The PDK used here is ASAP7 with modified .lib files: the timing, capacitance and power values were changed, while the .lef, .gds and wire RC files are unchanged. All results below are for the modified .lib, and differ from what the original PDK gives.

[config.mk]
export PLATFORM = asap7
export DESIGN_NAME = trace_shadow_pipe
export DESIGN_NICKNAME = d
export VERILOG_FILES = /design/src/rtl/trace_shadow_pipe.sv
export SDC_FILE = /design/constraint.sdc
export NUM_CORES = 1
export LEC_CHECK = 0
export ABC_AREA = 0
export BUFFER_PORTS_ARGS = -buffer_cell BUFx2_ASAP7_75t_R
export CORE_ASPECT_RATIO = 0.7
export CORE_MARGIN = 2.5
export CORE_UTILIZATION = 55
export CORNER = WC
export CTS_CLUSTER_SIZE = 30
export DETAILED_ROUTE_END_ITERATION = 6
export MAX_ROUTING_LAYER = M5
export PLACE_DENSITY = 0.93
export SYNTH_ARGS = -nofsm -noshare
export SYNTH_HDL_FRONTEND = slang
export SYNTH_SLANG_ARGS = --single-unit
export WC_NLDM_LIB_FILES = /design/modified/asap7sc7p5t_AO_RVT_SS_nldm_211120.lib /design/modified/asap7sc7p5t_INVBUF_RVT_SS_nldm_220122.lib /design/modified/asap7sc7p5t_OA_RVT_SS_nldm_211120.lib /design/modified/asap7sc7p5t_SIMPLE_RVT_SS_nldm_211120.lib /design/modified/asap7sc7p5t_SEQ_RVT_SS_nldm_220123.lib
[constraint.sdc]
# times in ps, capacitances in fF
create_clock -name CLK -period 1591 [get_ports CLK]
set_clock_uncertainty 10 [all_clocks]
set_input_delay 159.1 -clock CLK [delete_from_list [all_inputs] [get_ports CLK]]
set_output_delay 159.1 -clock CLK [all_outputs]
set_load 3 [all_outputs]
[src/rtl/trace_shadow_pipe.sv]
// trace_shadow_pipe: shadow copy of the EX/MEM/WB pipe that assembles one
// retirement-aligned trace record per cycle for the CPU trace printer.
module trace_shadow_pipe #(
   parameter logic [31:0] CPUID = 32'd0
) (
   input  logic        CLK,
   input  logic        RST,
   input  logic        issue_valid,
   input  logic [31:0] issue_instr,
   input  logic [31:0] issue_pc,
   input  logic [31:0] ex_next_pc,
   input  logic [31:0] ex_branch_addr,
   input  logic [31:0] ex_imm,
   input  logic [31:0] mem_dat_addr,
   input  logic [31:0] mem_store_dat,
   input  logic [31:0] wb_reg_dat,
   input  logic [4:0]  wb_wsel,
   input  logic        stall,
   input  logic        flush,
   output logic [31:0] cpuid,
   output logic        wb_enable,
   output logic [31:0] instr,
   output logic [31:0] pc,
   output logic [31:0] next_pc_val,
   output logic [31:0] branch_addr,
   output logic [31:0] imm,
   output logic [31:0] dat_addr,
   output logic [31:0] store_dat,
   output logic [31:0] reg_dat,
   output logic [5:0]  opcode,
   output logic [5:0]  funct,
   output logic [4:0]  rs,
   output logic [4:0]  rt,
   output logic [4:0]  wsel,
   output logic [4:0]  shamt,
   output logic [15:0] lui_pre_shift,
   output logic        halted,
   output logic [31:0] retired_count,
   output logic        seq_err,
   output logic [15:0] mismatch_count
);

   logic        r_s1_valid;
   logic [31:0] r_s1_instr;
   logic [31:0] r_s1_pc;

   logic        r_s2_valid;
   logic [31:0] r_s2_instr;
   logic [31:0] r_s2_pc;
   logic [31:0] r_s2_next_pc;
   logic [31:0] r_s2_branch_addr;
   logic [31:0] r_s2_imm;

   logic        r_s3_valid;
   logic [31:0] r_s3_instr;
   logic [31:0] r_s3_pc;
   logic [31:0] r_s3_next_pc;
   logic [31:0] r_s3_branch_addr;
   logic [31:0] r_s3_imm;
   logic [31:0] r_s3_dat_addr;
   logic [31:0] r_s3_store_dat;

   logic        r_halted;
   logic [31:0] r_retired_count;
   logic [31:0] r_last_npc;
   logic        r_have_last;
   logic        r_seq_err;
   logic [15:0] r_mismatch_count;

   logic        w_retire;
   logic        w_halt_op;
   logic        w_pc_break;

   // A stalled record sitting in S3 is only presented once the stall lifts.
   assign w_retire   = r_s3_valid & ~stall & ~r_halted;
   assign w_halt_op  = (r_s3_instr[31:26] == 6'h3F);
   assign w_pc_break = r_have_last & (r_s3_pc != r_last_npc);

   // S1: capture at issue; flush squashes both the incoming issue and S1.
   always_ff @(posedge CLK) begin
      if (RST) begin
         r_s1_valid <= 1'b0;
         r_s1_instr <= 32'd0;
         r_s1_pc    <= 32'd0;
      end else if (stall) begin
         r_s1_valid <= r_s1_valid & ~flush;
      end else begin
         r_s1_valid <= issue_valid & ~flush;
         r_s1_instr <= issue_instr;
         r_s1_pc    <= issue_pc;
      end
   end

   // S2: record leaving S1 picks up the resolved EX values.
   always_ff @(posedge CLK) begin
      if (RST) begin
         r_s2_valid       <= 1'b0;
         r_s2_instr       <= 32'd0;
         r_s2_pc          <= 32'd0;
         r_s2_next_pc     <= 32'd0;
         r_s2_branch_addr <= 32'd0;
         r_s2_imm         <= 32'd0;
      end else if (!stall) begin
         r_s2_valid       <= r_s1_valid & ~flush;
         r_s2_instr       <= r_s1_instr;
         r_s2_pc          <= r_s1_pc;
         r_s2_next_pc     <= ex_next_pc;
         r_s2_branch_addr <= ex_branch_addr;
         r_s2_imm         <= ex_imm;
      end
   end

   // S3: record leaving S2 picks up the MEM values.
   always_ff @(posedge CLK) begin
      if (RST) begin
         r_s3_valid       <= 1'b0;
         r_s3_instr       <= 32'd0;
         r_s3_pc          <= 32'd0;
         r_s3_next_pc     <= 32'd0;
         r_s3_branch_addr <= 32'd0;
         r_s3_imm         <= 32'd0;
         r_s3_dat_addr    <= 32'd0;
         r_s3_store_dat   <= 32'd0;
      end else if (!stall) begin
         r_s3_valid       <= r_s2_valid;
         r_s3_instr       <= r_s2_instr;
         r_s3_pc          <= r_s2_pc;
         r_s3_next_pc     <= r_s2_next_pc;
         r_s3_branch_addr <= r_s2_branch_addr;
         r_s3_imm         <= r_s2_imm;
         r_s3_dat_addr    <= mem_dat_addr;
         r_s3_store_dat   <= mem_store_dat;
      end
   end

   // Retirement bookkeeping: halt latch, counters and PC continuity.
   always_ff @(posedge CLK) begin
      if (RST) begin
         r_halted         <= 1'b0;
         r_retired_count  <= 32'd0;
         r_last_npc       <= 32'd0;
         r_have_last      <= 1'b0;
         r_seq_err        <= 1'b0;
         r_mismatch_count <= 16'd0;
      end else begin
         r_seq_err <= w_retire & w_pc_break;
         if (w_retire) begin
            r_retired_count <= r_retired_count + 32'd1;
            r_last_npc      <= r_s3_next_pc;
            r_have_last     <= 1'b1;
            if (w_halt_op) begin
               r_halted <= 1'b1;
            end
            if (w_pc_break && (r_mismatch_count != 16'hFFFF)) begin
               r_mismatch_count <= r_mismatch_count + 16'd1;
            end
         end
      end
   end

   assign cpuid          = CPUID;
   assign wb_enable      = w_retire;
   assign instr          = r_s3_instr;
   assign pc             = r_s3_pc;
   assign next_pc_val    = r_s3_next_pc;
   assign branch_addr    = r_s3_branch_addr;
   assign imm            = r_s3_imm;
   assign dat_addr       = r_s3_dat_addr;
   assign store_dat      = r_s3_store_dat;
   assign reg_dat        = wb_reg_dat;
   assign wsel           = wb_wsel;
   assign opcode         = r_s3_instr[31:26];
   assign rs             = r_s3_instr[25:21];
   assign rt             = r_s3_instr[20:16];
   assign shamt          = r_s3_instr[10:6];
   assign funct          = r_s3_instr[5:0];
   assign lui_pre_shift  = r_s3_instr[15:0];
   assign halted         = r_halted;
   assign retired_count  = r_retired_count;
   assign seq_err        = r_seq_err;
   assign mismatch_count = r_mismatch_count;

endmodule

[asap7_excerpts/config.mk]
# Some lines of asap7/config.mk
# A value set with ?= is a default, which the design's own settings replace.
export DONT_USE_CELLS          = *x1p*_ASAP7* *xp*_ASAP7*
export DONT_USE_CELLS          += SDF* ICG*
export PLACE_DENSITY ?= 0.60
export MIN_ROUTING_LAYER       ?= M2
export MIN_CLK_ROUTING_LAYER   ?= M4
export MAX_ROUTING_LAYER       ?= M7
[asap7_excerpts/tech.lef]
# Some lines of asap7/lef/asap7_tech_1x_201209.lef
LAYER M1
  TYPE ROUTING ;
  DIRECTION VERTICAL ;
  PITCH 0.036 ;
  WIDTH 0.018 ;
END M1
LAYER M2
  TYPE ROUTING ;
  DIRECTION HORIZONTAL ;
  WIDTH 0.018 ;
  PITCH 0.045 0.036 ;
END M2
LAYER M3
  TYPE ROUTING ;
  DIRECTION VERTICAL ;
  PITCH 0.036 ;
  WIDTH 0.018 ;
END M3
LAYER M4
  TYPE ROUTING ;
  DIRECTION HORIZONTAL ;
  PITCH 0.048 ;
  WIDTH 0.024 ;
END M4
LAYER M5
  TYPE ROUTING ;
  DIRECTION VERTICAL ;
  PITCH 0.048 ;
  WIDTH 0.024 ;
END M5
LAYER M6
  TYPE ROUTING ;
  DIRECTION HORIZONTAL ;
  PITCH 0.064 ;
  WIDTH 0.032 ;
END M6
LAYER M7
  TYPE ROUTING ;
  DIRECTION VERTICAL ;
  PITCH 0.064 ;
  WIDTH 0.032 ;
  TYPE ROUTING ;
  DIRECTION VERTICAL ;
END M7
# Some lines of asap7/lef/asap7sc7p5t_28_R_1x_220121a.lef
SITE asap7sc7p5t
  CLASS CORE ;
  SIZE 0.054 BY 0.270 ;
END asap7sc7p5t
[asap7_excerpts/setRC.tcl]
# Some lines of asap7/setRC.tcl
# kohm/um and fF/um, for estimates until the routed wires are extracted.
set_layer_rc -layer M2 -resistance 4.62311E-02 -capacitance 1.84542E-01
set_layer_rc -layer M3 -resistance 3.63251E-02 -capacitance 1.53955E-01
set_layer_rc -layer M4 -resistance 2.03083E-02 -capacitance 1.89434E-01
set_layer_rc -layer M5 -resistance 1.93005E-02 -capacitance 1.71593E-01
set_layer_rc -layer M6 -resistance 1.18619E-02 -capacitance 1.76146E-01
set_layer_rc -layer M7 -resistance 1.25311E-02 -capacitance 1.47030E-01
set_wire_rc -signal -resistance 3.23151E-02 -capacitance 1.73323E-01
set_wire_rc -clock -resistance 5.13971E-02 -capacitance 1.44549E-01
[asap7_excerpts/modified/cells.lib]
/* modified .lib: these are not the original PDK's values */
/* An excerpt, not the whole library; the values are the modified ones that the flow read. Cells:
   for some kinds of gate, the type with the most instances after synthesis (run 1). It also covers
   part of the worst setup path after layout (run 1). Delay tables are given for some arcs of that
   path, cut to the rows and columns near its slews and loads. Further tables are examples, with
   their first few index points only. All files have the units and conditions of the first.
   Everything else is left out. */
/* /design/modified/asap7sc7p5t_AO_RVT_SS_nldm_211120.lib (modified) */
library (asap7sc7p5t_AO_RVT_SS_nldm_211120) {
  delay_model : table_lookup;
  capacitive_load_unit (1,ff);
  leakage_power_unit : "1pW";
  time_unit : "1ps";
  voltage_unit : "1V";
  nom_voltage : 0.63;
  lu_table_template (delay_template_7x7_x1) {
    variable_1 : input_net_transition;
    variable_2 : total_output_net_capacitance;
  }
  cell (AO21x1_ASAP7_75t_R) {
    area : 0.08748;
    leakage_power () {
      value : 558.449;
    }
    pin (Y) {
      direction : output;
      function : "(A1 * A2) + (B)";
      timing () {
        related_pin : "A1";
        timing_sense : positive_unate;
        timing_type : combinational;
        cell_rise (delay_template_7x7_x1) {
          index_1 ("5, 10");
          index_2 ("0.72, 1.44");
          values ( \
            "19.379, 23.5027", \
            "20.3707, 24.4969" \
          );
        }
      }
    }
    pin (A1) {
      direction : input;
      capacitance : 0.42704;
    }
    pin (A2) {
      direction : input;
      capacitance : 0.438449;
    }
    pin (B) {
      direction : input;
      capacitance : 0.439187;
    }
  }
}
/* /design/modified/asap7sc7p5t_INVBUF_RVT_SS_nldm_220122.lib (modified) */
library (asap7sc7p5t_INVBUF_RVT_SS_nldm_211120) {
  lu_table_template (delay_template_7x7_x1) {
    variable_1 : input_net_transition;
    variable_2 : total_output_net_capacitance;
  }
  power_lut_template (power_template_7x7_x1) {
    variable_1 : input_transition_time;
    variable_2 : total_output_net_capacitance;
  }
  cell (BUFx2_ASAP7_75t_R) {
    area : 0.0729;
    leakage_power () {
      value : 1225.84;
    }
    pin (Y) {
      direction : output;
      function : "A";
      timing () {
        related_pin : "A";
        timing_sense : positive_unate;
        timing_type : combinational;
        cell_fall (delay_template_7x7_x1) {
          index_1 ("20, 40, 80, 160");
          index_2 ("1.44, 2.88, 5.76");
          values ( \
            "43.1755, 49.2652, 59.6144", \
            "52.3859, 58.4856, 68.7937", \
            "66.9228, 73.4268, 84.1316", \
            "85.9291, 93.1303, 104.396" \
          );
        }
      }
      internal_power () {
        related_pin : "A";
        rise_power (power_template_7x7_x1) {
          index_1 ("5, 10, 20");
          index_2 ("1.44, 2.88");
          values ( \
            "0.119133, 0.124559", \
            "0.117486, 0.12273", \
            "0.113862, 0.118306" \
          );
        }
      }
    }
    pin (A) {
      direction : input;
      capacitance : 0.521695;
    }
  }
  cell (BUFx5_ASAP7_75t_R) {
    area : 0.11664;
    pin (Y) {
      direction : output;
      function : "A";
      timing () {
        related_pin : "A";
        timing_sense : positive_unate;
        timing_type : combinational;
        cell_rise (delay_template_7x7_x1) {
          index_1 ("20, 40, 80, 160");
          index_2 ("11.52, 23.04, 46.08, 92.16");
          values ( \
            "61.5269, 81.6959, 120.981, 198.985", \
            "71.2285, 91.1189, 130.554, 208.454", \
            "87.5745, 107.68, 146.846, 224.67", \
            "110.582, 130.797, 170.054, 248.073" \
          );
        }
      }
    }
    pin (A) {
      direction : input;
      capacitance : 0.605139;
    }
  }
  cell (BUFx8_ASAP7_75t_R) {
    area : 0.17496;
    pin (Y) {
      direction : output;
      function : "A";
      timing () {
        related_pin : "A";
        timing_sense : positive_unate;
        timing_type : combinational;
        cell_rise (delay_template_7x7_x1) {
          index_1 ("5, 10");
          index_2 ("46.08, 92.16");
          values ( \
            "88.3915, 137.909", \
            "90.6916, 140.218" \
          );
        }
      }
    }
    pin (A) {
      direction : input;
      capacitance : 0.819675;
    }
  }
  cell (INVx1_ASAP7_75t_R) {
    area : 0.04374;
    leakage_power () {
      value : 353.579;
    }
    pin (Y) {
      direction : output;
      function : "!A";
      timing () {
        related_pin : "A";
        timing_sense : negative_unate;
        timing_type : combinational;
        cell_fall (delay_template_7x7_x1) {
          index_1 ("80, 160, 320");
          index_2 ("1.44, 2.88");
          values ( \
            "24.5137, 33.4611", \
            "33.341, 45.6702", \
            "45.2199, 62.5429" \
          );
        }
      }
    }
    pin (A) {
      direction : input;
      capacitance : 0.439862;
    }
  }
}
/* /design/modified/asap7sc7p5t_OA_RVT_SS_nldm_211120.lib (modified) */
library (asap7sc7p5t_OA_RVT_SS_nldm_211120) {
  lu_table_template (delay_template_7x7_x1) {
    variable_1 : input_net_transition;
    variable_2 : total_output_net_capacitance;
  }
  power_lut_template (power_template_7x7_x1) {
    variable_1 : input_transition_time;
    variable_2 : total_output_net_capacitance;
  }
  cell (OA211x2_ASAP7_75t_R) {
    area : 0.11664;
    leakage_power () {
      value : 1077.47;
    }
    pin (Y) {
      direction : output;
      function : "(A1 * B * C) + (A2 * B * C)";
      timing () {
        related_pin : "A1";
        timing_sense : positive_unate;
        timing_type : combinational;
        cell_rise (delay_template_7x7_x1) {
          index_1 ("5, 10, 20");
          index_2 ("1.44, 2.88");
          values ( \
            "43.1306, 50.5686", \
            "44.7124, 52.1321", \
            "48.0883, 55.5296" \
          );
        }
      }
      internal_power () {
        related_pin : "C";
        when : "(!A1 * A2 * B)";
        rise_power (power_template_7x7_x1) {
          index_1 ("5, 10");
          index_2 ("1.44, 2.88, 5.76");
          values ( \
            "0.0894065, 0.0917495, 0.0950807", \
            "0.0889861, 0.0913359, 0.0946982" \
          );
        }
      }
    }
    pin (A1) {
      direction : input;
      capacitance : 0.380115;
    }
    pin (A2) {
      direction : input;
      capacitance : 0.404379;
    }
    pin (B) {
      direction : input;
      capacitance : 0.306551;
    }
    pin (C) {
      direction : input;
      capacitance : 0.315131;
    }
  }
}
/* /design/modified/asap7sc7p5t_SIMPLE_RVT_SS_nldm_211120.lib (modified) */
library (asap7sc7p5t_SIMPLE_RVT_SS_nldm_211120) {
  lu_table_template (delay_template_7x7_x1) {
    variable_1 : input_net_transition;
    variable_2 : total_output_net_capacitance;
  }
  cell (AND3x1_ASAP7_75t_R) {
    area : 0.08748;
    leakage_power () {
      value : 964.992;
    }
    pin (Y) {
      direction : output;
      function : "(A * B * C)";
      timing () {
        related_pin : "A";
        timing_sense : positive_unate;
        timing_type : combinational;
        cell_rise (delay_template_7x7_x1) {
          index_1 ("5, 10");
          index_2 ("0.72, 1.44, 2.88");
          values ( \
            "40.4537, 47.8129, 60.5799", \
            "41.9808, 49.2965, 62.1" \
          );
        }
      }
    }
    pin (A) {
      direction : input;
      capacitance : 0.378581;
    }
    pin (B) {
      direction : input;
      capacitance : 0.352682;
    }
    pin (C) {
      direction : input;
      capacitance : 0.352137;
    }
  }
  cell (NAND2x1_ASAP7_75t_R) {
    area : 0.08748;
    leakage_power () {
      value : 601.741;
    }
    pin (Y) {
      direction : output;
      function : "(!A) + (!B)";
      timing () {
        related_pin : "A";
        timing_sense : negative_unate;
        timing_type : combinational;
        cell_rise (delay_template_7x7_x1) {
          index_1 ("5, 10");
          index_2 ("0.72, 1.44, 2.88");
          values ( \
            "19.0212, 25.0526, 36.8612", \
            "21.1105, 27.1937, 39.0513" \
          );
        }
      }
    }
    pin (A) {
      direction : input;
      capacitance : 0.860156;
    }
    pin (B) {
      direction : input;
      capacitance : 0.859733;
    }
  }
  cell (NOR2x1_ASAP7_75t_R) {
    area : 0.08748;
    leakage_power () {
      value : 568.063;
    }
    pin (Y) {
      direction : output;
      function : "(!A * !B)";
      timing () {
        related_pin : "A";
        timing_sense : negative_unate;
        timing_type : combinational;
        cell_rise (delay_template_7x7_x1) {
          index_1 ("5, 10, 20");
          index_2 ("0.72, 1.44, 2.88");
          values ( \
            "18.2676, 24.3592, 36.4095", \
            "20.4056, 26.5424, 38.6422", \
            "24.1069, 30.2896, 42.463" \
          );
        }
      }
    }
    pin (A) {
      direction : input;
      capacitance : 0.742762;
    }
    pin (B) {
      direction : input;
      capacitance : 0.754967;
    }
  }
  cell (OR2x2_ASAP7_75t_R) {
    area : 0.08748;
    leakage_power () {
      value : 693.698;
    }
    pin (Y) {
      direction : output;
      function : "(A) + (B)";
    }
    pin (A) {
      direction : input;
      capacitance : 0.458843;
    }
    pin (B) {
      direction : input;
      capacitance : 0.472216;
    }
  }
  cell (OR3x1_ASAP7_75t_R) {
    area : 0.08748;
    pin (Y) {
      direction : output;
      function : "(A) + (B) + (C)";
      timing () {
        related_pin : "A";
        timing_sense : positive_unate;
        timing_type : combinational;
        cell_rise (delay_template_7x7_x1) {
          index_1 ("160, 320");
          index_2 ("2.88, 5.76, 11.52");
          values ( \
            "67.5885, 88.0969, 128.839", \
            "81.5953, 102.108, 142.778" \
          );
        }
      }
    }
    pin (A) {
      direction : input;
      capacitance : 0.532704;
    }
    pin (B) {
      direction : input;
      capacitance : 0.495576;
    }
    pin (C) {
      direction : input;
      capacitance : 0.496081;
    }
  }
  cell (TIELOx1_ASAP7_75t_R) {
    area : 0.04374;
    leakage_power () {
      value : 0.732904;
    }
    pin (L) {
      direction : output;
      function : "0";
    }
  }
  cell (XOR2x2_ASAP7_75t_R) {
    area : 0.16038;
    leakage_power () {
      value : 1415.36;
    }
    pin (Y) {
      direction : output;
      function : "(A * !B) + (!A * B)";
      timing () {
        related_pin : "A";
        timing_sense : positive_unate;
        timing_type : combinational;
        when : "!B";
        cell_rise (delay_template_7x7_x1) {
          index_1 ("5, 10, 20");
          index_2 ("1.44, 2.88, 5.76");
          values ( \
            "32.3966, 38.3846, 48.7019", \
            "33.8251, 39.8003, 50.1103", \
            "36.2859, 42.2609, 52.5543" \
          );
        }
      }
    }
    pin (A) {
      direction : input;
      capacitance : 0.618496;
    }
    pin (B) {
      direction : input;
      capacitance : 0.657844;
    }
  }
}
/* /design/modified/asap7sc7p5t_SEQ_RVT_SS_nldm_220123.lib (modified) */
library (asap7sc7p5t_SEQ_RVT_SS_nldm_220123) {
  lu_table_template (delay_template_7x7) {
    variable_1 : input_net_transition;
    variable_2 : total_output_net_capacitance;
  }
  power_lut_template (passive_power_template_7x1) {
    variable_1 : input_transition_time;
  }
  cell (DFFHQNx1_ASAP7_75t_R) {
    area : 0.2916;
    leakage_power () {
      value : 1164.85;
    }
    pin (QN) {
      direction : output;
      function : "IQN";
      timing () {
        related_pin : "CLK";
        timing_sense : non_unate;
        timing_type : rising_edge;
        cell_rise (delay_template_7x7) {
          index_1 ("5, 10, 20");
          index_2 ("0.72, 1.44");
          values ( \
            "92.3173, 102.556", \
            "94.7387, 104.971", \
            "99.6701, 109.896" \
          );
        }
      }
    }
    pin (CLK) {
      direction : input;
      capacitance : 0.379642;
      internal_power () {
        when : "(!D * !QN)";
        fall_power (passive_power_template_7x1) {
          index_1 ("5, 10, 20");
          values ( \
            "0.352016, 0.350375, 0.34718" \
          );
        }
      }
    }
    pin (D) {
      direction : input;
      capacitance : 0.446017;
    }
    ff (IQN,IQNN) {
      clocked_on : "CLK";
      next_state : "!D";
    }
  }
}
Results with the modified .lib:
# After elaboration in Yosys (flattened, before gate mapping)
# Cells that the tools add are included.
totals:
  in_bits: 266
  reg_bits: 534
  wordCells: 41
  out_inout_bits: 387
classes:
  n_addsub: 2
  eq_ne: 3
  bitwise: 9
  reduce_logical: 3
  muxes: 1
ops:
  columns: ["operator", "count"]
  rows:
  - ["$add 32x1->32 const B", 1]
  - ["$ne 32x32->1", 1]
  - ["$add 16x1->16 const B", 1]
  - ["$ne 16x16->1 const B", 1]
  - ["$and 1x1->1", 6]
  - ["$eq 6x6->1 const B", 1]
  - ["$reduce_and 2->1", 2]
  - ["$not 1->1", 3]
  - ["$logic_and 1x1->1", 1]
  - ["$mux 1", 1]

# Logic depth before layout (Yosys ltp)
# Gate-level depths: netlist (run 1).
depth:
  word_depth: 4
  depth_mapped: 9
  mapped_depth_nobuf: 6

# Worst setup path after synthesis (run 1)
# OpenSTA, ideal clock, no wires.
synth_path:
  kind: "input port to flip-flop"
  from: "in stall"
  to: "reg r_retired_count[30] (netlist: retired_count[30])"
  n_path_buf: 3
  required_ps: 1543.4
  setup_time_ps: 37.6
  arrival_time_ps: 608.5
  slack_ps: 934.9
  cell_stages: 8
  path_cell_list: "BUFx2 -> OR4x2 -> OR5x1 -> BUFx6f -> OR4x1 -> NAND2x1 -> AND3x1 -> BUFx3"
synth_via:
  elab_chain_cells: 3
synth_rtl:
  columns: ["element", "line", "text"]
  rows:
  - ["from (decl)", "18", "input logic stall,"]
  - ["$not 1->1", "75", "assign w_retire = r_s3_valid & ~stall & ~r_halted;"]
  - ["$and 1x1->1 (2 in a row)", "75", null]
  - ["to (signal assigned)", "148", "r_retired_count <= r_retired_count + 32'd1;"]
  - ["to (decl)", "64", "logic [31:0] r_retired_count;"]
# No other way between the ends.
# A chain may end at the register's enable or synchronous reset.

# Final worst setup path (run 1)
layout_path:
  from: "in stall"
  to: "out wb_enable"
layout_via:
  elab_chain_cells: 3
layout_rtl:
  columns: ["element", "line", "text"]
  rows:
  - ["$not 1->1", "75", null]
  - ["$and 1x1->1 (2 in a row)", "75", null]
  - ["to (decl)", "21", "output logic wb_enable,"]
# No other way between the ends.

# Cells and area after synthesis (run 1), for the excerpt's cell types
synth_cells_by_type:
  columns: ["lib_cell", "count", "total_area_um2"]
  rows:
  - ["BUFx2", 792, 57.737]
  - ["DFFHQNx1", 534, 155.714]
  - ["OA211x2", 485, 56.570]
  - ["NAND2x1", 373, 32.630]
  - ["INVx1", 346, 15.134]
  - ["OR2x2", 133, 11.635]
  - ["AND3x1", 35, 3.062]
  - ["XOR2x2", 32, 5.132]
  - ["OR3x1", 21, 1.837]
  - ["AO21x1", 10, 0.875]
  - ["NOR2x1", 4, 0.350]
  - ["TIELOx1", 1, 0.044]
  - ["other types (17)", 88, 10.337]
  - ["total", 2854, 351.057]

# Cell delays on the worst setup path of the routed design (run 1)
# Loads are pin plus wire capacitance. Wire resistance can move a delay away from a plain table lookup.
layout_launch:
  kind: "input port to output port"
  input_arrival_ps: 159.1
layout_path_arcs:
  columns: ["lib_cell", "arc", "edge_in_out", "input_wire_delay_ps", "input_transition_ps", "fanout", "load_cap_fF", "cell_delay_ps"]
  rows:
  - ["BUFx8", "A->Y", "rise->rise", 0.2, 0.7, 73, 51.28, 73.9]
  - ["BUFx5", "A->Y", "rise->rise", 3.7, 151.1, 54, 38.07, 139.6]
  - ["OR3x1", "A->Y", "rise->rise", 5.6, 174.7, 5, 3.78, 75.1]
  - ["BUFx5", "A->Y", "rise->rise", 0.3, 68.2, 66, 50.95, 134.0]
  - ["INVx1", "A->Y", "rise->fall", 4.4, 225.4, 3, 2.03, 44.0]
  - ["BUFx2", "A->Y", "fall->fall", 0.3, 52.1, 1, 3.34, 64.5]
layout_capture:
  arrival_time_ps: 704.9
  required_ps: 1421.9
  slack_ps: 717.0

Results with the modified .lib:
==> flow_metrics.env, run 1 <==
export IMPL_status="finished, final reports clean"
export IMPL_die_w_um=35.20
export IMPL_routed_wl_mm=7.688
export IMPL_required_ps=1422
export IMPL_ioPinCount=653
export IMPL_overflow=0
export IMPL_worstReg2RegStart="pc[5]$_SDFFE_PP0N_"
export IMPL_fin_nets=3015
export IMPL_relSlewSlack_pct=0.5975
export IMPL_grt_max_degree=147
export IMPL_fp_dieH_um=26.14
export IMPL_syn_inst=2854
export IMPL_synth_comb_area_leader="buffers and inverters"
export IMPL_cp_top_family="buffers and inverters"
export IMPL_worstHoldEndpoint="r_s2_next_pc[23]$_SDFFE_PP0N_"
export IMPL_setup_tns_final_ps=0
export IMPL_portBuffers=546
export IMPL_min_delay_path_depth=2
export IMPL_slowest_stage="BUFx5"
export IMPL_core_area_um2=626.4
export IMPL_path_max_fanout=73
export IMPL_htree_levels=1
export IMPL_synth_xor_area_share_pct=1.969
export IMPL_drt_iter0_drc=858
export IMPL_r2r_end="mismatch_count[9]$_SDFFE_PP0P_"
export IMPL_post_cts_resized=0
export IMPL_stdcell_area_um2=358.5
export IMPL_ff2ff_setup_slack_ps=899
export IMPL_avgSynthCellArea_um2=0.1230
export IMPL_yosys_area_share_simple_pct=15.56
export IMPL_via_per_inst=7.294
export IMPL_vias=21589
export IMPL_synth_distinct_cells=29
export IMPL_irDropWorstVdd_mv=0.8913
export IMPL_grt_pass1_vias=18843
export IMPL_synth_top_area_share_pct=44.36
export IMPL_crit_chain="BUFx8 -> BUFx5 -> OR3x1 -> BUFx5 -> INVx1 -> BUFx2"
export IMPL_finish_utilization_pct=57.22
export IMPL_netlist_area_um2=351.1
export IMPL_place_hpwl_mm=5.744
export IMPL_timing_final_setup_violations=0
export IMPL_antenna_cells=0
export IMPL_hold_viol_final=0
export IMPL_die_area_um2=919.9
export IMPL_place_area_um2=341.9
export IMPL_drive_gt1_share_pct=49.08
export IMPL_power_density_mw_per_mm2=1513
export IMPL_finalCritPeriodShare_pct=54.94
export IMPL_ys_seq_area_share_pct=44.36
export IMPL_clkLatencyLatePin_ps=191
export IMPL_cellLeakagePower_nw=2083
export IMPL_post_cts_setup_buffer_count=0
export IMPL_grt_usage_pct=12.15
export IMPL_cts_hold_buffers=2
export IMPL_synth_top_area_cell="DFFHQNx1"
export IMPL_synth_area_leaders="DFFHQNx1, BUFx2, OA211x2"
export IMPL_numCtsBuffers=25
export IMPL_critPathMaxStageDelay_ps=140
export IMPL_critPathLaunchType="primary input"
export IMPL_dr_pass1_iters=4
export IMPL_cts_tree="built"
export IMPL_clock_sinks=534
export IMPL_hold_ws_ps=12.02
export IMPL_drv_cap=0
export IMPL_row_count=77
export IMPL_synthAdderAreaFrac_pct=0
export IMPL_path_clk_slew_ps=34
export IMPL_grt_pass1_wl_mm=10.96
export IMPL_rsz0062_at_grt="no"
export IMPL_synth_compound_area_share_pct=17.21
export IMPL_ant_nets=0
export IMPL_slew_violations=0
export IMPL_critical_path_class="primary input to primary output"
export IMPL_yosysWarningCount=1
export IMPL_cts_path_max_buffers=3
export IMPL_crit_arrival_ps=705
export IMPL_drt_drc_violations_left=0
export IMPL_r2r_cells=7
export IMPL_fillers=2731
export IMPL_crit_buf_inv=5
export IMPL_cp_common_cell="BUFx5"
export IMPL_syn2layout_area_growth_pct=2.114
export IMPL_wl_per_cell_um=2.597
export IMPL_gp_congestion=0.6274
export IMPL_clock_fmax_ghz=1.144
export IMPL_worstSetupEndpointType="primary output"
export IMPL_hp_class="primary input to register"
export IMPL_min_period_ps=874.0
export IMPL_min_delay_start="ex_next_pc[23]"
export IMPL_synth_seq_cells=534
export IMPL_worst_pin_slew_ps=318.1
export IMPL_initial_core_util_pct=56.04
export IMPL_cts_root_buffer="BUFx8"
-- synthesized netlist by cell type --
| library cell | n |
|---|---|
| TIELOx1 | 1 |
| NOR2x1 | 4 |
| OR4x2 | 1 |
| OA211x2 | 485 |
| AO31x2 | 1 |
| OR5x1 | 9 |
| XNOR2x2 | 10 |
| NAND2x1 | 373 |
| DFFHQNx1 | 534 |
| INVx1 | 346 |
| NOR3x1 | 1 |
| OAI21x1 | 8 |
| XNOR2x1 | 1 |
| XOR2x2 | 32 |
| AND5x1 | 3 |
| OR4x1 | 16 |
| AO21x1 | 10 |
| OR2x2 | 133 |
| OR3x1 | 21 |
| AOI211x1 | 2 |
| OA21x2 | 5 |
| AND2x2 | 11 |
| BUFx2 | 792 |
| AOI21x1 | 8 |
| BUFx3 | 4 |
| BUFx6f | 1 |
| NAND3x1 | 2 |
| AND4x1 | 5 |
| AND3x1 | 35 |
-- state kept, by name, summed over array words and instances, names as in the netlist, 32 cells and up --
signal / flops
branch_addr: 32
dat_addr: 32
imm: 32
instr: 32
next_pc_val: 32
pc: 32
r_last_npc: 32
r_s1_instr: 32
r_s1_pc: 32
r_s2_branch_addr: 32
r_s2_imm: 32
r_s2_instr: 32
r_s2_next_pc: 32
r_s2_pc: 32
retired_count: 32
store_dat: 32
-- report_power, final --
| part | internal (W) | total [W] | switching [W] |
|---|---|---|---|
| clock network | 0.0000898 | 0.000188 | 0.0000975 |
| logic | 0.0000404 | 0.0000873 | 0.0000455 |
| registers | 0.000258 | 0.000268 | 0.00000871 |
| total | 0.000389 | 0.000542 | 0.000152 |
-- cell families after synthesis --
| logic type | Yosys count |
|---|---|
| flops | 534 |
| buf+inv | 1143 |
| xor+xnor | 43 |
| other cells | 1 |
| compound gates | 519 |
| simple gates | 614 |
-- worst max path at each step --
| stage | from | endpoint | depth (start not counted) |
|---|---|---|---|
| 6_report | stall | wb_enable | 6 |
| 5_1_grt | stall | wb_enable | 6 |
| 4_1_cts | stall | wb_enable | 6 |
| 3_5_place_dp | stall | dat_addr[9]$_SDFFE_PP0N_ | 6 |
| 3_3_place_gp | stall | dat_addr[17]$_SDFFE_PP0N_ | 6 |
| 2_1_floorplan | stall | retired_count[30]$_SDFFE_PP0P_ | 8 |
-- cell type report --
class	count	area, um^2	share of cell area [%]
Sequential cell	534	155.7	43.44
Clock buffer	29	9.069	2.530
Tap cell	193	5.628	1.570
Timing Repair Buffer	634	47.15	13.15
Tie cell	32	1.400	0.3905
Clock inverter	16	2.391	0.6670
Inverter	346	15.19	4.238
Multi-Input combinational cell	1176	121.9	34.01
-- cell usage in the layout (no fill, tap or decap), drive strengths merged, types with 17 or more instances in the layout --
| cell type | Yosys | routed |
|---|---|---|
| AND3 | 35 | 35 |
| BUF | 797 | 663 |
| DFFHQN | 534 | 534 |
| INV | 346 | 358 |
| NAND2 | 373 | 373 |
| OA211 | 485 | 485 |
| OR2 | 133 | 133 |
| OR3 | 21 | 21 |
| OR4 | 17 | 17 |
| TIELO | 1 | 32 |
| XOR2 | 32 | 32 |
-- through the flow --
step           instances  setup slack, ps  power [W]
3_5_place_dp        2845            646.6  0.0003615
4_1_cts             2892            693.3  0.0005424
2_1_floorplan       2885            934.9  0.0003576
6_report            2960            717.0  0.0005424
3_3_place_gp        2845            651.3  0.0003601
5_1_grt             2960            675.6  0.0005582
-- routing by layer --
layer,vias up,GRT usage (%),wire length (um)
M7,-,-,0
M2,11305,18.46,2494
M3,1461,16.86,3328
M1,8336,-,-
M5,0,3.478,562
M4,487,7.465,1302
M6,0,-,0
(Power assumes the default switching activity.)
==> run 2, diff against run 1 <==
--- a/config.mk
+++ b/config.mk
@@ -9,12 +9,12 @@
 export BUFFER_PORTS_ARGS = -buffer_cell BUFx2_ASAP7_75t_R
 export CORE_ASPECT_RATIO = 0.7
 export CORE_MARGIN = 2.5
-export CORE_UTILIZATION = 55
+export CORE_UTILIZATION = 50
 export CORNER = WC
 export CTS_CLUSTER_SIZE = 30
 export DETAILED_ROUTE_END_ITERATION = 6
 export MAX_ROUTING_LAYER = M5
-export PLACE_DENSITY = 0.93
+export PLACE_DENSITY = 0.9
 export SYNTH_ARGS = -nofsm -noshare
 export SYNTH_HDL_FRONTEND = slang
 export SYNTH_SLANG_ARGS = --single-unit
==> constraint.sdc (replaced) <==
# times in ps, capacitances in fF
create_clock -name CLK -period 700 [get_ports CLK]
set_clock_uncertainty 10 [all_clocks]
set_input_delay 70 -clock CLK [delete_from_list [all_inputs] [get_ports CLK]]
set_output_delay 70 -clock CLK [all_outputs]
set_load 3 [all_outputs]
Results with the modified .lib:
==> run 2 against run 1 <==
Effect of this change:
- first-iteration DRC count shrank 4.8%
- die area grew 8.3%
- count of clock-buffer cells in the layout grew 8
- core utilization grew 0.25 points
- worst setup slack lost 660 ps
- largest power group unchanged
- critical endpoint unchanged
- sequential share of layout area shrank 4.2 points
==> flow_metrics.env, run 2 (synthesized netlist as in run 1, its figures left out) <==
export IMPL_status="finished, final reports clean"
export IMPL_vias=24955
export IMPL_m2_length_mm=2.775
export IMPL_setup_tns_final_ps=0
export IMPL_htree_levels=1
export IMPL_path_max_fanout=6
export IMPL_setup_ws_ps=58.59
export IMPL_clock_fmax_ghz=1.559
export IMPL_clkLatencyLatePin_ps=195
export IMPL_fin_nets=3518
export IMPL_drt_drc_violations_left=0
export IMPL_place_area_um2=343.9
export IMPL_ioPinCount=653
export IMPL_fp_dieH_um=27.17
export IMPL_r2r_cells=7
export IMPL_overflow=0
export IMPL_ff2ff_setup_slack_ps=62
export IMPL_worstSetupEndpointType="primary output"
export IMPL_cts_root_buffer="BUFx8"
export IMPL_core_area_um2=690.9
export IMPL_critical_path_class="register to primary output"
export IMPL_final_cell_mix="BUFx2, DFFHQNx1, OA211x2"
export IMPL_dr_pass1_iters=4
export IMPL_setup_worst_path_end="wb_enable"
export IMPL_cts_hold_buffers=557
export IMPL_grt_max_degree=114
export IMPL_cellLeakagePower_nw=2450
export IMPL_wl_per_cell_um=2.561
export IMPL_stdcell_area_um2=397.1
export IMPL_path_clk_slew_ps=34
export IMPL_place_hpwl_mm=5.770
export IMPL_timing_final_setup_violations=0
export IMPL_critPathLaunchType="register"
export IMPL_hold_ws_ps=16.90
export IMPL_gp_congestion=0.6462
export IMPL_cts_path_max_buffers=3
export IMPL_drt_iter0_drc=817
export IMPL_finish_utilization_pct=57.47
export IMPL_hp_class="primary input to register"
export IMPL_ant_nets=0
export IMPL_portBuffers=546
export IMPL_grt_pass1_wl_mm=13.01
export IMPL_layout_commonest_cell="BUFx2"
export IMPL_r2r_end="mismatch_count[9]$_SDFFE_PP0P_"
export IMPL_routed_wl_mm=8.898
export IMPL_required_ps=620
export IMPL_antenna_cells=0
export IMPL_post_cts_setup_buffer_count=0
export IMPL_worstReg2RegStart="r_last_npc[8]$_SDFFE_PP0P_"
export IMPL_relSlewSlack_pct=5.386
export IMPL_worstSetupStartpoint="halted$_SDFFE_PP0P_"
export IMPL_dr_wl_m3_mm=4.152
export IMPL_hold_viol_final=0
export IMPL_grt_pass1_vias=22593
export IMPL_power_density_mw_per_mm2=3299
export IMPL_rsz0062_at_grt="no"
export IMPL_cts_tree="built"
export IMPL_slew_violations=0
export IMPL_syn2layout_area_growth_pct=13.11
export IMPL_irDropWorstVdd_mv=2.466
export IMPL_min_period_ps=641.4
export IMPL_finalCritPeriodShare_pct=91.63
export IMPL_numCtsBuffers=26
export IMPL_dr_wl_m4_mm=1.423
export IMPL_grt_usage_pct=13.20
export IMPL_drive_gt1_share_pct=56.94
export IMPL_initial_core_util_pct=50.81
export IMPL_worst_pin_slew_ps=302.8
export IMPL_row_count=81
export IMPL_clock_sinks=534
export IMPL_crit_arrival_ps=561
export IMPL_post_cts_resized=0
export IMPL_drv_cap=0
export IMPL_via_per_inst=7.181
export IMPL_die_area_um2=996.3
export IMPL_pre_cts_ws_ps=66.42
export IMPL_die_w_um=36.67
[run 2: cell types whose count changed in the layout (fill, tap and decap cells not counted)]
cell and delta:
BUFx10 +1, BUFx16f +2, BUFx2 +492, BUFx3 +4, BUFx5 -1, BUFx6f +10
BUFx8 +2, CKINVDCx5p33 -2, CKINVDCx6p67 +2, CKINVDCx8 -1, INVx11 +2, INVx4 -3
INVx5 -3
[run 2: cell type report]
type | instances | area (um^2)
clock inverter | 11 | 1.939
tie | 32 | 1.400
inverter | 346 | 15.19
fill | 2590 | 293.8
tap | 203 | 5.919
sequential | 534 | 155.7
clock buffer | 37 | 10.64
multi-input combinational | 1176 | 121.9
timing repair buffer | 1136 | 84.33
[run 2: worst max-delay path, cell delays in order (launching register included)]
cell and delay [ps]:
DFFHQNx1 117, INVx1 22, OR3x1 70, BUFx2 75
INVx1 26, BUFx2 56
[run 2: where the power goes]
group / internal, W / switching, W / leakage, nW
combinational: 0.000116 / 0.000121 / 1740
clock: 0.000233 / 0.000229 / 162
sequential: 0.000587 / 0.0000205 / 548
[run 2: layer usage]
layer  vias to the layer above  track usage [%]  share of wire, %
M7                           -                -                 0
M6                           0                -                 0
M5                           0            3.005               6.1
M4                         505            5.615                16
M3                        2174            20.39                47
M2                       12931            20.56                31
M1                        9345                -                 -
[run 2: worst min path at each step]
stage                                 to  cells past startpoint  slack (ps)                 from
3_5_place_dp         halted$_SDFFE_PP0P_                      1          85  halted$_SDFFE_PP0P_
4_1_cts         dat_addr[4]$_SDFFE_PP0N_                      5           3      mem_dat_addr[4]
3_3_place_gp         halted$_SDFFE_PP0P_                      1          84  halted$_SDFFE_PP0P_
5_1_grt        dat_addr[22]$_SDFFE_PP0N_                      5           1     mem_dat_addr[22]
6_report        dat_addr[1]$_SDFFE_PP0N_                      5          17      mem_dat_addr[1]
2_1_floorplan      r_s1_valid$_SDFF_PP0_                      2          63                flush
[run 2: per-stage QoR]
| stage | power [W] | instances |
|---|---|---|
| 2_1_floorplan | 0.0008100 | 2885 |
| 3_3_place_gp | 0.0008179 | 2870 |
| 3_5_place_dp | 0.0008206 | 2870 |
| 4_1_cts | 0.001303 | 3475 |
| 5_1_grt | 0.001343 | 3475 |
| 6_report | 0.001310 | 3475 |
==> run 3, diff against run 2 <==
--- a/config.mk
+++ b/config.mk
@@ -9,12 +9,12 @@
 export BUFFER_PORTS_ARGS = -buffer_cell BUFx2_ASAP7_75t_R
 export CORE_ASPECT_RATIO = 0.7
 export CORE_MARGIN = 2.5
-export CORE_UTILIZATION = 50
+export CORE_UTILIZATION = 55
 export CORNER = WC
 export CTS_CLUSTER_SIZE = 30
 export DETAILED_ROUTE_END_ITERATION = 6
 export MAX_ROUTING_LAYER = M5
-export PLACE_DENSITY = 0.9
+export PLACE_DENSITY = 0.84
 export SYNTH_ARGS = -nofsm -noshare
 export SYNTH_HDL_FRONTEND = slang
 export SYNTH_SLANG_ARGS = --single-unit
==> constraint.sdc (replaced) <==
# times in ps, capacitances in fF
create_clock -name CLK -period 640 [get_ports CLK]
set_clock_uncertainty 10 [all_clocks]
set_input_delay 64 -clock CLK [delete_from_list [all_inputs] [get_ports CLK]]
set_output_delay 64 -clock CLK [all_outputs]
set_load 3 [all_outputs]
Results with the modified .lib:
==> run 3 against run 2 <==
Effect of this change:
- count of clock-buffer cells in the layout increased by 1
- global-route usage increased by 0.94 points
- register-to-register slack worse by 42 ps
- cell count fell by 0.29%
- die area fell by 7.7%
- via count decreased by 1.8%
- sequential cell count unchanged
- total power increased by 7.6%
- critical path depth rose by 1
- highest routed layer unchanged
==> flow_metrics.env, run 3 (synthesized netlist as in run 1, its figures left out) <==
export IMPL_status="finished, final reports clean"
export IMPL_wl_per_cell_um=2.531
export IMPL_cts_path_max_buffers=3
export IMPL_antenna_cells=0
export IMPL_critPathMaxStageDelay_ps=132
export IMPL_grt_usage_pct=14.14
export IMPL_finalCritPeriodShare_pct=96.95
export IMPL_row_count=77
export IMPL_post_cts_setup_buffer_count=0
export IMPL_timing_final_setup_violations=0
export IMPL_min_period_ps=620.5
export IMPL_crit_arrival_ps=772
export IMPL_ioPinCount=653
export IMPL_cts_root_buffer="BUFx8"
export IMPL_routed_wl_mm=8.771
export IMPL_drv_cap=0
export IMPL_hp_class="primary input to register"
export IMPL_drt_iter0_drc=844
export IMPL_place_hpwl_mm=5.864
export IMPL_path_max_fanout=12
export IMPL_switching_share_pct=28.19
export IMPL_die_area_um2=919.9
export IMPL_die_w_um=35.20
export IMPL_grt_pass1_vias=22971
export IMPL_p_comb_share_pct=18.5
export IMPL_portBuffers=546
export IMPL_drive_gt1_share_pct=56.88
export IMPL_via_per_inst=7.075
export IMPL_worstSetupEndpointType="register"
export IMPL_setup_tns_final_ps=0
export IMPL_path_clk_slew_ps=34
export IMPL_clkLatencyLatePin_ps=193
export IMPL_critPathLaunchType="register"
export IMPL_slowest_stage="DFFHQNx1"
export IMPL_numCtsBuffers=26
export IMPL_syn2layout_area_growth_pct=12.95
export IMPL_hold_ws_ps=13.36
export IMPL_initial_core_util_pct=56.04
export IMPL_p_clk_share_pct=34.3
export IMPL_switchingPower_w=0.0003974
export IMPL_slew_violations=0
export IMPL_irDropWorstVdd_mv=2.116
export IMPL_critical_path_class="register to register"
export IMPL_final_cell_mix="BUFx2, DFFHQNx1, OA211x2"
export IMPL_clock_sinks=534
export IMPL_relSlewSlack_pct=7.058
export IMPL_seq_power_share_pct=47.2
export IMPL_cellLeakagePower_nw=2451
export IMPL_gp_congestion=0.6434
export IMPL_core_area_um2=626.4
export IMPL_rsz0062_at_grt="no"
export IMPL_htree_levels=1
export IMPL_p_int_w=0.001010
export IMPL_power_total_w=0.001410
export IMPL_cts_tree="built"
export IMPL_fin_nets=3518
export IMPL_fp_dieH_um=26.14
export IMPL_clock_fmax_ghz=1.612
export IMPL_grt_pass1_wl_mm=12.92
export IMPL_drt_drc_violations_left=0
export IMPL_layout_commonest_cell="BUFx2"
export IMPL_dr_pass1_iters=6
export IMPL_cp_common_cell="OR3x1"
export IMPL_power_density_mw_per_mm2=3556
export IMPL_vias=24516
export IMPL_worst_pin_slew_ps=297.4
export IMPL_overflow=0
export IMPL_ant_nets=0
export IMPL_grt_max_degree=123
export IMPL_required_ps=791
export IMPL_hold_viol_final=0
export IMPL_crit_chain="OR3x1 -> OR4x2 -> OR3x1 -> OR5x1 -> NAND2x1 -> AND3x1"
## run 3: worst max-delay path, delay by kind of cell, from the launching register on
family,cells,cell delay (ps)
flip-flops,1,132
AND/OR/NAND/NOR,6,445
## run 3: per-stage QoR
step                      setup WS (ps)  instances  instance area (um^2)  utilization [%]
after floorplan                  -11.17       2885                 352.4                -
after CTS                         10.70       3465                 396.5            63.29
after global placement            34.11       2860                 344.0            54.91
final                             19.54       3465                 396.5            63.29
after global routing              1.209       3465                 396.5            63.29
after detailed placement          22.42       2860                 344.0            54.91
## run 3: area by class of cell
type,count,area (um^2)
Clock buffer,38,10.26
Clock inverter,10,1.589
Fill cell,2529,229.9
Inverter,346,15.19
Multi-Input combinational cell,1176,121.9
Sequential cell,534,155.7
Tap cell,193,5.628
Tie cell,32,1.400
Timing Repair Buffer,1136,84.78
## run 3: what timing repair did
| action | 4_1_cts | 5_1_grt |
|---|---|---|
| resized for setup | 1 | 1 |
| hold endpoints to repair | 239 | 0 |
| hold buffers | 557 | 0 |
| setup endpoints to repair | 1 | 1 |
## run 3: final timing paths
| path | end | startpoint | depth (start not counted) | slack [ps] |
|---|---|---|---|---|
| max | retired_count[22]$_SDFFE_PP0P_ | retired_count[0]$_SDFFE_PP0P_ | 6 | 20 |
| min | store_dat[9]$_SDFFE_PP0N_ | mem_store_dat[9] | 5 | 13 |
| max reg2reg | retired_count[22]$_SDFFE_PP0P_ | retired_count[0]$_SDFFE_PP0P_ | 6 | 20 |
| min reg2reg | retired_count[23]$_SDFFE_PP0P_ | retired_count[23]$_SDFFE_PP0P_ | 1 | 91 |
## run 3: metal layers
metal  routed length [um]  global-route usage [%]
M7                      0                       -
M6                      0                       -
M5                    649                   3.999
M4                   1298                   5.590
M3                   4013                   21.57
M2                   2809                   22.06
## run 3: power groups by stage
stage	sequential, W	clock, W	combinational, W
floorplan	0.000683	0	0.000202
global placement	0.000686	0	0.000208
detailed placement	0.000687	0	0.000211
CTS	0.000665	0.000485	0.000255
global route	0.000667	0.000507	0.000273
finish	0.000665	0.000484	0.000261
